**config.mk**
```make
export PLATFORM = asap7
export DESIGN_NAME = regfile_mp_sb_flat
export DESIGN_NICKNAME = d
export VERILOG_FILES = /design/src/rtl/rv_pkg.sv /design/src/rtl/regfile_mp_sb_if.sv /design/src/rtl/rf_scoreboard.sv /design/src/rtl/regfile_mp_sb.sv /design/src/flat_wrapper.sv
export SDC_FILE = /design/constraint.sdc
export NUM_CORES = 2
export LEC_CHECK = 0
export ABC_AREA = 1
export ABC_CLOCK_PERIOD_IN_PS = 580
export BUFFER_PORTS_ARGS = -buffer_cell BUFx3_ASAP7_75t_R
export CAP_MARGIN = 20
export CORE_ASPECT_RATIO = 1.1
export CORE_MARGIN = 2.5
export CORE_UTILIZATION = 45
export CORNER = BC
export CTS_BUF_LIST = BUFx16f_ASAP7_75t_R
export CTS_CLUSTER_DIAMETER = 20
export DETAILED_ROUTE_END_ITERATION = 8
export SETUP_SLACK_MARGIN = 10.0
export SYNTH_ARGS = -nofsm -noshare
export SYNTH_HDL_FRONTEND = slang
export SYNTH_HIERARCHICAL = 1
export SYNTH_MINIMUM_KEEP_SIZE = 0
export SYNTH_SLANG_ARGS = --single-unit
```
**constraint.sdc**
```tcl
# times in ps, capacitances in fF
create_clock -name clk -period 580 [get_ports clk]
set_input_delay 116 -clock clk [delete_from_list [all_inputs] [get_ports clk]]
set_output_delay 116 -clock clk [all_outputs]
set_load 0.5 [all_outputs]
```
**src/rtl/rv_pkg.sv**
```systemverilog
// Shared RV32I integer-file definitions: default widths and register/data types.
// Blocks that need other sizes override these defaults through their own parameters.
package rv_pkg;

    localparam int XLEN  = 32;
    localparam int NREGS = 32;
    localparam int AW    = $clog2(NREGS);

    localparam logic [AW-1:0] REG_ZERO = 5'd0;

    typedef logic [AW-1:0]   reg_addr_t;
    typedef logic [XLEN-1:0] xlen_t;

endpackage

```
**src/rtl/regfile_mp_sb_if.sv**
```systemverilog
// Bus between the ID stage and the register file: operand reads, write-back and issue tracking.
// The master side is the pipeline; the slave side is the register file.
interface regfile_mp_sb_if #(
    parameter int XLEN = rv_pkg::XLEN,
    parameter int AW   = rv_pkg::AW,
    parameter int NRD  = 2,
    parameter int CW   = $clog2(rv_pkg::NREGS + 1)
);
    logic [NRD*AW-1:0]   ra;
    logic [NRD*XLEN-1:0] rd;
    logic [NRD-1:0]      rd_busy;
    logic                stall;
    logic                we;
    logic [AW-1:0]       wa;
    logic [XLEN-1:0]     wd;
    logic                issue_en;
    logic [AW-1:0]       issue_rd;
    logic                flush;
    logic [CW-1:0]       pend_cnt;

    modport master (
        output ra, we, wa, wd, issue_en, issue_rd, flush,
        input  rd, rd_busy, stall, pend_cnt
    );

    modport slave (
        input  ra, we, wa, wd, issue_en, issue_rd, flush,
        output rd, rd_busy, stall, pend_cnt
    );
endinterface

```
**src/rtl/rf_scoreboard.sv**
```systemverilog
// Pending-destination tracker: flush beats write-back clear, and an issue to the same register
// as a write-back wins so the newer producer stays outstanding.
module rf_scoreboard #(
    parameter int  NREGS = rv_pkg::NREGS,
    localparam int AW    = $clog2(NREGS),
    localparam int CW    = $clog2(NREGS + 1)
) (
    input  logic             clk,
    input  logic             rst,
    input  logic             we,
    input  logic [AW-1:0]    wa,
    input  logic             issue_en,
    input  logic [AW-1:0]    issue_rd,
    input  logic             flush,
    output logic [NREGS-1:0] pending,
    output logic [CW-1:0]    pend_cnt
);

    logic [NREGS-1:0] pend_d;
    logic [CW-1:0]    cnt_d;
    logic             do_clr;
    logic             do_set;
    logic             inc;
    logic             dec;

    always_comb begin
        pend_d = pending;
        cnt_d  = pend_cnt;
        do_clr = we && (wa != '0);
        do_set = issue_en && (issue_rd != '0);
        inc    = do_set && !pending[issue_rd];
        // a clear that collides with a set on the same register is cancelled
        dec    = do_clr && pending[wa] && !(do_set && (issue_rd == wa));
        if (flush) begin
            pend_d = '0;
            cnt_d  = '0;
        end else begin
            if (do_clr) pend_d[wa] = 1'b0;
            if (do_set) pend_d[issue_rd] = 1'b1;
            cnt_d = pend_cnt + CW'(inc) - CW'(dec);
        end
        pend_d[0] = 1'b0;
    end

    always_ff @(posedge clk or negedge rst) begin
        if (!rst) begin
            pending  <= '0;
            pend_cnt <= '0;
        end else begin
            pending  <= pend_d;
            pend_cnt <= cnt_d;
        end
    end

endmodule

```
**src/rtl/regfile_mp_sb.sv**
```systemverilog
// Multi-read-port integer register file with x0 hardwired to zero, optional write-first bypass
// and a write-back scoreboard that flags operands whose producer has not yet written back.
module regfile_mp_sb #(
    parameter int XLEN   = rv_pkg::XLEN,
    parameter int NREGS  = rv_pkg::NREGS,
    parameter int NRD    = 2,
    parameter bit BYPASS = 1'b1
) (
    input  logic           clk,
    input  logic           rst,
    regfile_mp_sb_if.slave bus
);

    localparam int AW = $clog2(NREGS);
    localparam int CW = $clog2(NREGS + 1);

    logic [XLEN-1:0]     regs [NREGS];
    logic [NREGS-1:0]    pending;
    logic [CW-1:0]       pend_cnt;
    logic [NRD*XLEN-1:0] rd_vec;
    logic [NRD-1:0]      busy_vec;

    always_ff @(posedge clk or negedge rst) begin
        if (!rst) begin
            for (int i = 0; i < NREGS; i++) regs[i] <= '0;
        end else if (bus.we && (bus.wa != '0)) begin
            regs[bus.wa] <= bus.wd;
        end
    end

    rf_scoreboard #(.NREGS(NREGS)) u_sb (
        .clk      (clk),
        .rst      (rst),
        .we       (bus.we),
        .wa       (bus.wa),
        .issue_en (bus.issue_en),
        .issue_rd (bus.issue_rd),
        .flush    (bus.flush),
        .pending  (pending),
        .pend_cnt (pend_cnt)
    );

    for (genvar g = 0; g < NRD; g++) begin : g_rd
        logic [AW-1:0]   addr;
        logic            hit;
        logic [XLEN-1:0] rd_word;

        assign addr = bus.ra[g*AW +: AW];
        assign hit  = BYPASS && bus.we && (bus.wa == addr);

        // outputs are forced quiet while reset is held, even if a bypass would match
        always_comb begin
            rd_word = '0;
            if (rst && (addr != '0)) rd_word = hit ? bus.wd : regs[addr];
        end

        assign rd_vec[g*XLEN +: XLEN] = rd_word;
        assign busy_vec[g]            = rst && pending[addr] && !hit;
    end

    assign bus.rd       = rd_vec;
    assign bus.rd_busy  = busy_vec;
    assign bus.stall    = |busy_vec;
    assign bus.pend_cnt = pend_cnt;

endmodule
```
**src/flat_wrapper.sv**
```systemverilog
// flat-port wrapper written by rule: the top's interface ports become plain ports
module regfile_mp_sb_flat 
#(
    parameter int XLEN   = rv_pkg::XLEN,
    parameter int NREGS  = rv_pkg::NREGS,
    parameter int NRD    = 2,
    parameter bit BYPASS = 1'b1
)
  (clk, rst, bus_ra, bus_we, bus_wa, bus_wd, bus_issue_en, bus_issue_rd, bus_flush, bus_rd, bus_rd_busy, bus_stall, bus_pend_cnt);
  regfile_mp_sb_if #(.XLEN(XLEN), .NRD(NRD)) bus_i ();
  input  logic clk;
  input  logic rst;
  input wire logic [$bits(bus_i.ra)-1:0] bus_ra;
  input wire logic [$bits(bus_i.we)-1:0] bus_we;
  input wire logic [$bits(bus_i.wa)-1:0] bus_wa;
  input wire logic [$bits(bus_i.wd)-1:0] bus_wd;
  input wire logic [$bits(bus_i.issue_en)-1:0] bus_issue_en;
  input wire logic [$bits(bus_i.issue_rd)-1:0] bus_issue_rd;
  input wire logic [$bits(bus_i.flush)-1:0] bus_flush;
  output wire logic [$bits(bus_i.rd)-1:0] bus_rd;
  output wire logic [$bits(bus_i.rd_busy)-1:0] bus_rd_busy;
  output wire logic [$bits(bus_i.stall)-1:0] bus_stall;
  output wire logic [$bits(bus_i.pend_cnt)-1:0] bus_pend_cnt;
  assign bus_i.ra = bus_ra;
  assign bus_i.we = bus_we;
  assign bus_i.wa = bus_wa;
  assign bus_i.wd = bus_wd;
  assign bus_i.issue_en = bus_issue_en;
  assign bus_i.issue_rd = bus_issue_rd;
  assign bus_i.flush = bus_flush;
  assign bus_rd = bus_i.rd;
  assign bus_rd_busy = bus_i.rd_busy;
  assign bus_stall = bus_i.stall;
  assign bus_pend_cnt = bus_i.pend_cnt;
  regfile_mp_sb #(.XLEN(XLEN), .NREGS(NREGS), .NRD(NRD), .BYPASS(BYPASS)) u_core (.clk(clk), .rst(rst), .bus(bus_i));
endmodule
```
Yosys cells after proc, flatten, opt, wreduce, memory -nomap -nowiden
Cells that the tools add are included.

storage, ports and cells
  bits in registers = 1061
  input bits = 57
  output and inout bits = 73

operators by class
  $add $sub $neg = 2
  magnitude comparators = 10
  equal/unequal tests = 3
  multiplexer cells = 30
  bitwise operators = 6
  reduce and logical (&&, ||, !) cells = 26

operators with widths
  operator                                                               number
  1024-bit bitwise mux                                                   1
  32-bit two-way mux                                                     13
  32-bit binary-select mux with 5-bit select                             2
  32-bit demux with 5-bit select                                         1
  32-bit AND                                                             1
  32-bit NOT                                                             1
  32-bit bitwise OR                                                      1
  5-bit by 6-bit < comparator with 1-bit output, second input constant   4
  1-bit binary-select mux with 5-bit select                              4
  5-bit nonzero test                                                     4
  6-bit >= comparator, second input constant                             3
  5-bit NOT with 6-bit output                                            3
  1-bit logical AND                                                      17
  5-bit equality test                                                    3
  1-bit demux with 5-bit select                                          2
  5-bit by 1-bit >= comparator with 1-bit output, second input constant  2
  6-bit by 1-bit adder with 6-bit output                                 1
  6-bit by 1-bit < comparator with 1-bit output, second input constant   1
  1-bit two-way mux                                                      6
  6-bit two-way mux                                                      1
  6-bit by 1-bit subtractor with 6-bit output                            1
  1-bit logical NOT                                                      4
  2-bit OR reduction                                                     1

Logic depth before layout (Yosys ltp)
  depth in word-level cells = 11
  mapped depth = 16
  depth with buffers taken out = 15

By module
The synthesis kept the hierarchy.

modules (own cells, without submodules)
  module         times used  cells each  area each (um^2)  sequential area each (um^2)
  regfile_mp_sb  1           7722        990.492           376.047
  rf_scoreboard  1           507         57.474            14.026

Worst setup path before layout
OpenSTA, ideal clock, no wires.

  path type = input port to output port
  start point = in bus_ra[5]
  end point = out bus_rd[50]
  data arrival time = 256.3 ps
  path slack = 207.7 ps
  stages = 10
  buffers on the path = 4
  path through = BUFx3 INVx2 BUFx6f BUFx3 BUFx2 AOI21x1 OAI21x1 AOI21x1 AOI21x1 AOI21x1

between the ends
  longest elaborated chain between the ends = 6
  elaborated cells on any way between the ends = 10

ends and longest elaborated chain
  item                                                    line                 RTL
  from (decl)                                             flat_wrapper.sv:13   input wire logic [$bits(bus_i.ra)-1:0] bus_ra;
  5-bit NOT with 6-bit output (not written as such)       regfile_mp_sb.sv:54  if (rst && (addr != '0)) rd_word = hit ? bus.wd : regs[addr];
  32-bit binary-select mux with 5-bit select              regfile_mp_sb.sv:54
  32-bit two-way mux (not written as such) (2 in series)  regfile_mp_sb.sv:54
  32-bit two-way mux                                      regfile_mp_sb.sv:54
  32-bit two-way mux *                                    regfile_mp_sb.sv:54
  to (decl)                                               flat_wrapper.sv:20   output wire logic [$bits(bus_i.rd)-1:0] bus_rd;

Mark *: on every way between the ends. The rest lies on a longest branch, timed or not. The select of a mux whose other input is x is not followed.

Worst setup path after layout
  start point = in bus_ra[5]
  end point = out bus_rd[55]

The elaborated chain is that of the path after synthesis.

==> flow_metrics.py <==
metrics = {
    "outcome": {
        "status": "complete, no violations",
    },
    "detailed_routing": {
        "drt_iter0_drc": 1983,
        "wl_per_cell_um": 3.58,
        "antenna_left": 0,
        "first_pass_iters": 9,
        "num_vias": 83600,
        "vias_per_cell": 8.83,
        "drc": 0,
        "finalWirelength_um": 33900,
    },
    "pwr": {
        "ir_drop_mv": 4.55,
        "power_frac_seq": 0.408,
        "intPower_uw": 4960,
        "switching_share": 0.362,
        "power_frac_comb": 0.325,
        "power.switching_uw": 2820,
        "cellPowerDensity_nw_per_um2": 6990,
        "clkPwrFrac": 0.267,
        "leakage_uw": 0.526,
    },
    "timing": {
        "timing.final.crit_share": 0.933,
        "finClkSkew_ps": 4.40,
        "setup_violations": 0,
        "fin_tns_setup_ps": 0,
        "slew_violations": 0,
        "period_minus_slack_ps": 541,
        "maxSlewHeadroom": 0.115,
        "finalHoldViolCount": 0,
        "rsz0062_at_grt": "false",
        "max_freq_mhz": 1850,
        "worst_pin_slew_ps": 283,
    },
    "clocking": {
        "clock_latency_ps": 78,
        "cts_made_buffers": 59,
        "cts_resized": 0,
        "cts_buffer_depth": 3,
        "clock_sinks": 1029,
        "clock-root-buffer": "BUFx16f",
        "path_clk_slew_ps": 14,
        "htreeDepth": 2,
        "cts_tree": "done",
        "postCtsSetupRepairBufs": 0,
        "ctsHoldBuffers": 0,
    },
    "die": {
        "fp.dieH_um": 55.6,
        "ios": 130,
        "die_w_um": 51.0,
        "core-area_um2": 2310,
        "row_count": 186,
        "start_util": 0.454,
        "dieArea_um2": 2840,
    },
    "global_routing": {
        "grt_pass1_vias": 70400,
        "grt_max_degree": 124,
        "grt_use_total": 0.138,
        "overflow": 0,
        "grt_pass1_wl_um": 47500,
    },
    "synthesis": {
        "yosysWarnings": 34,
        "synth_compound_area_frac": 0.367,
        "synthAdderAreaFrac": 0.000195,
        "syn_avg_cell_area_um2": 0.127,
        "synth-simple-area-share": 0.163,
        "synthCells": 8229,
        "netlist_area_um2": 1050,
        "synth_xor_area_frac": 0.00306,
        "yosysSeqAreaShare": 0.372,
        "synth_cell_type_count": 36,
        "synth_comb_area_leader": "compound AO/OA/AOI/OAI gates",
        "ys_ff_latch": 1029,
    },
    "job": {
        "cap_violations": 0,
    },
    "worst_setup_path": {
        "r2r_cells": 14,
        "r2r_end": "u_core/u_sb/pend_cnt[4]$_DFF_PN0_",
        "critPathArrivalTime_ps": 425,
        "cp_max_fo": 63,
        "r2r_setup_slack_ps": 277,
        "end_kind": "primary output",
        "crit_type": "input port to primary output",
        "rr_startpoint": "u_core/u_sb/pending[21]$_DFF_PN0_",
        "start_kind": "input port",
        "crit_required_ps": 464,
    },
    "finish": {
        "area_growth_pct": 6.18,
        "fin_cells": 9474,
        "drive_above_1_share": 0.181,
        "n_antenna_cell": 0,
        "layout.nets": 9016,
    },
    "place": {
        "io_buffers": 129,
        "dp_cells": 9363,
        "dpl.hpwl_um": 21000,
        "gp_congestion": 0.591,
    },
    "hold_path": {
        "hold_path_class": "input port to async pin",
    },
}
cells in the final DEF (no fill, tap or decap), types with 2 or more instances in the layout:
cell	synthesis	layout
AOI21x1	669	669
OAI22x1	64	64
AO221x1	30	30
AO21x1	1435	1435
AND2x2	10	10
XNOR2x2	12	12
OA21x2	1013	1013
NAND3x1	10	10
INVx5	0	6
INVx4	2	7
INVx2	11	32
NAND2x1	617	617
NAND2x2	35	35
CKINVDCx6p67	0	2
INVx8	1	4
AOI211x1	99	99
TIEHIx1	2	1029
OR5x1	2	2
INVx6	0	3
BUFx6f	14	113
BUFx3	209	307
NOR2x1	933	933
NOR3x1	62	62
XOR2x2	8	8
OR3x1	8	8
BUFx10	0	2
INVx1	794	792
INVx3	3	14
DFFASRHQNx1	1029	1029
OAI21x1	401	401
BUFx16f	0	60
AND3x1	192	192
synth_stat cells:
cell type / count / area (µm²)
INVx3: 3 / 0.219
OR5x1: 2 / 0.233
XNOR2x2: 12 / 1.92
XOR2x2: 8 / 1.28
INVx8: 1 / 0.146
BUFx2: 530 / 38.6
OA21x2: 1013 / 103
NAND2x1: 617 / 54.0
BUFx4: 11 / 1.12
AOI21x1: 669 / 78.0
INVx1: 794 / 34.7
AO221x1: 30 / 4.37
TIEHIx1: 2 / 0.0875
BUFx5: 9 / 1.05
BUFx6f: 14 / 2.04
AND3x2: 1 / 0.102
AND3x1: 192 / 16.8
OAI21x1: 401 / 46.8
NOR2x1: 933 / 81.6
NOR2x2: 1 / 0.146
NOR3x1: 62 / 9.94
FAx1: 1 / 0.204
DFFASRHQNx1: 1029 / 390
BUFx3: 209 / 18.3
BUFx12f: 2 / 0.525
AOI211x1: 99 / 17.3
INVx4: 2 / 0.175
AO21x1: 1435 / 126
OAI22x1: 64 / 9.33
INVx2: 11 / 0.642
TIELOx1: 1 / 0.0437
AND2x2: 10 / 0.875
NAND2x2: 35 / 5.10
OR3x1: 8 / 0.700
NAND3x1: 10 / 1.60
BUFx4f: 8 / 0.933
power by group through the flow:
stage	Clock (µW)	Sequential [µW]	Combinational [µW]
after detailed placement	0	3220	2480
final	2080	3180	2530
after global placement	0	3220	2470
after global routing	2150	3200	2620
after floorplan	0	3180	2140
after CTS	2080	3180	2490
cell type report:
class,instances,area (µm²)
fillers,12400,1200
well taps,466,13.6
flip-flops and latches,1029,390
tie cells,1030,45.1
clock buffers,60,19.2
inverters,811,36.4
repair buffers,424,44.4
multi-input cells,5603,559
clock inverters,51,4.72
worst max-delay path: stages:
cell and delay [ps]:
BUFx10 16, NAND2x2 62, BUFx6f 32, NOR2x1 23, NOR3x1 14, AOI21x1 10
AOI21x1 12, AOI21x1 9, AOI21x1 18, BUFx3 18
how the worst max path moves through the flow:
stage / slack (ps) / to / cells past startpoint / startpoint
floorplan: 208 / bus_rd[50] / 10 / bus_ra[5]
global placement: 52 / bus_rd[51] / 10 / bus_ra[5]
detailed placement: 49 / bus_rd[46] / 10 / bus_ra[5]
CTS: 53 / bus_rd[46] / 10 / bus_ra[5]
global route: 36 / bus_rd[59] / 10 / bus_ra[5]
finish: 39 / bus_rd[55] / 10 / bus_ra[5]
registers in the layout, indices dropped and copies added, names as in the netlist:
register	flops
u_core/regs	992
u_core/u_sb/pending	31
u_core/u_sb/pend_cnt	6
metal layers:
layer | vias up | GRT usage | wire length, µm
M7 | - | 0 | 0
M6 | 0 | 0 | 3
M5 | 6 | 0.0184 | 714
M4 | 506 | 0.0393 | 4740
M3 | 7008 | 0.289 | 16800
M2 | 48300 | 0.324 | 11700
M1 | 27800 | - | -
logic make-up (layout without fill, tap and decap cells):
logic type	Yosys count	count (layout)
AO/OA/AOI/OAI	3711	3711
XOR/XNOR	20	20
adder cells (fa/ha/maj)	1	1
buffers and inverters	1594	1346
flip-flops	1029	1029
other	3	1030
AND/OR/NAND/NOR	1871	1871
stage by stage:
stage | total power [µW] | hold WS [ps] | utilization | area (µm²) | setup slack (ps)
global route | 7970 | 26.1 | 0.482 | 1110 | 36.1
global placement | 5690 | 48.2 | 0.472 | 1090 | 52.4
floorplan | 5320 | 47.0 | - | 1090 | 208
CTS | 7750 | 17.1 | 0.482 | 1110 | 53.1
finish | 7780 | 34.8 | 0.482 | 1110 | 38.8
detailed placement | 5700 | 48.4 | 0.472 | 1090 | 49.1
No activity file was read; power rests on OpenSTA's default activity.
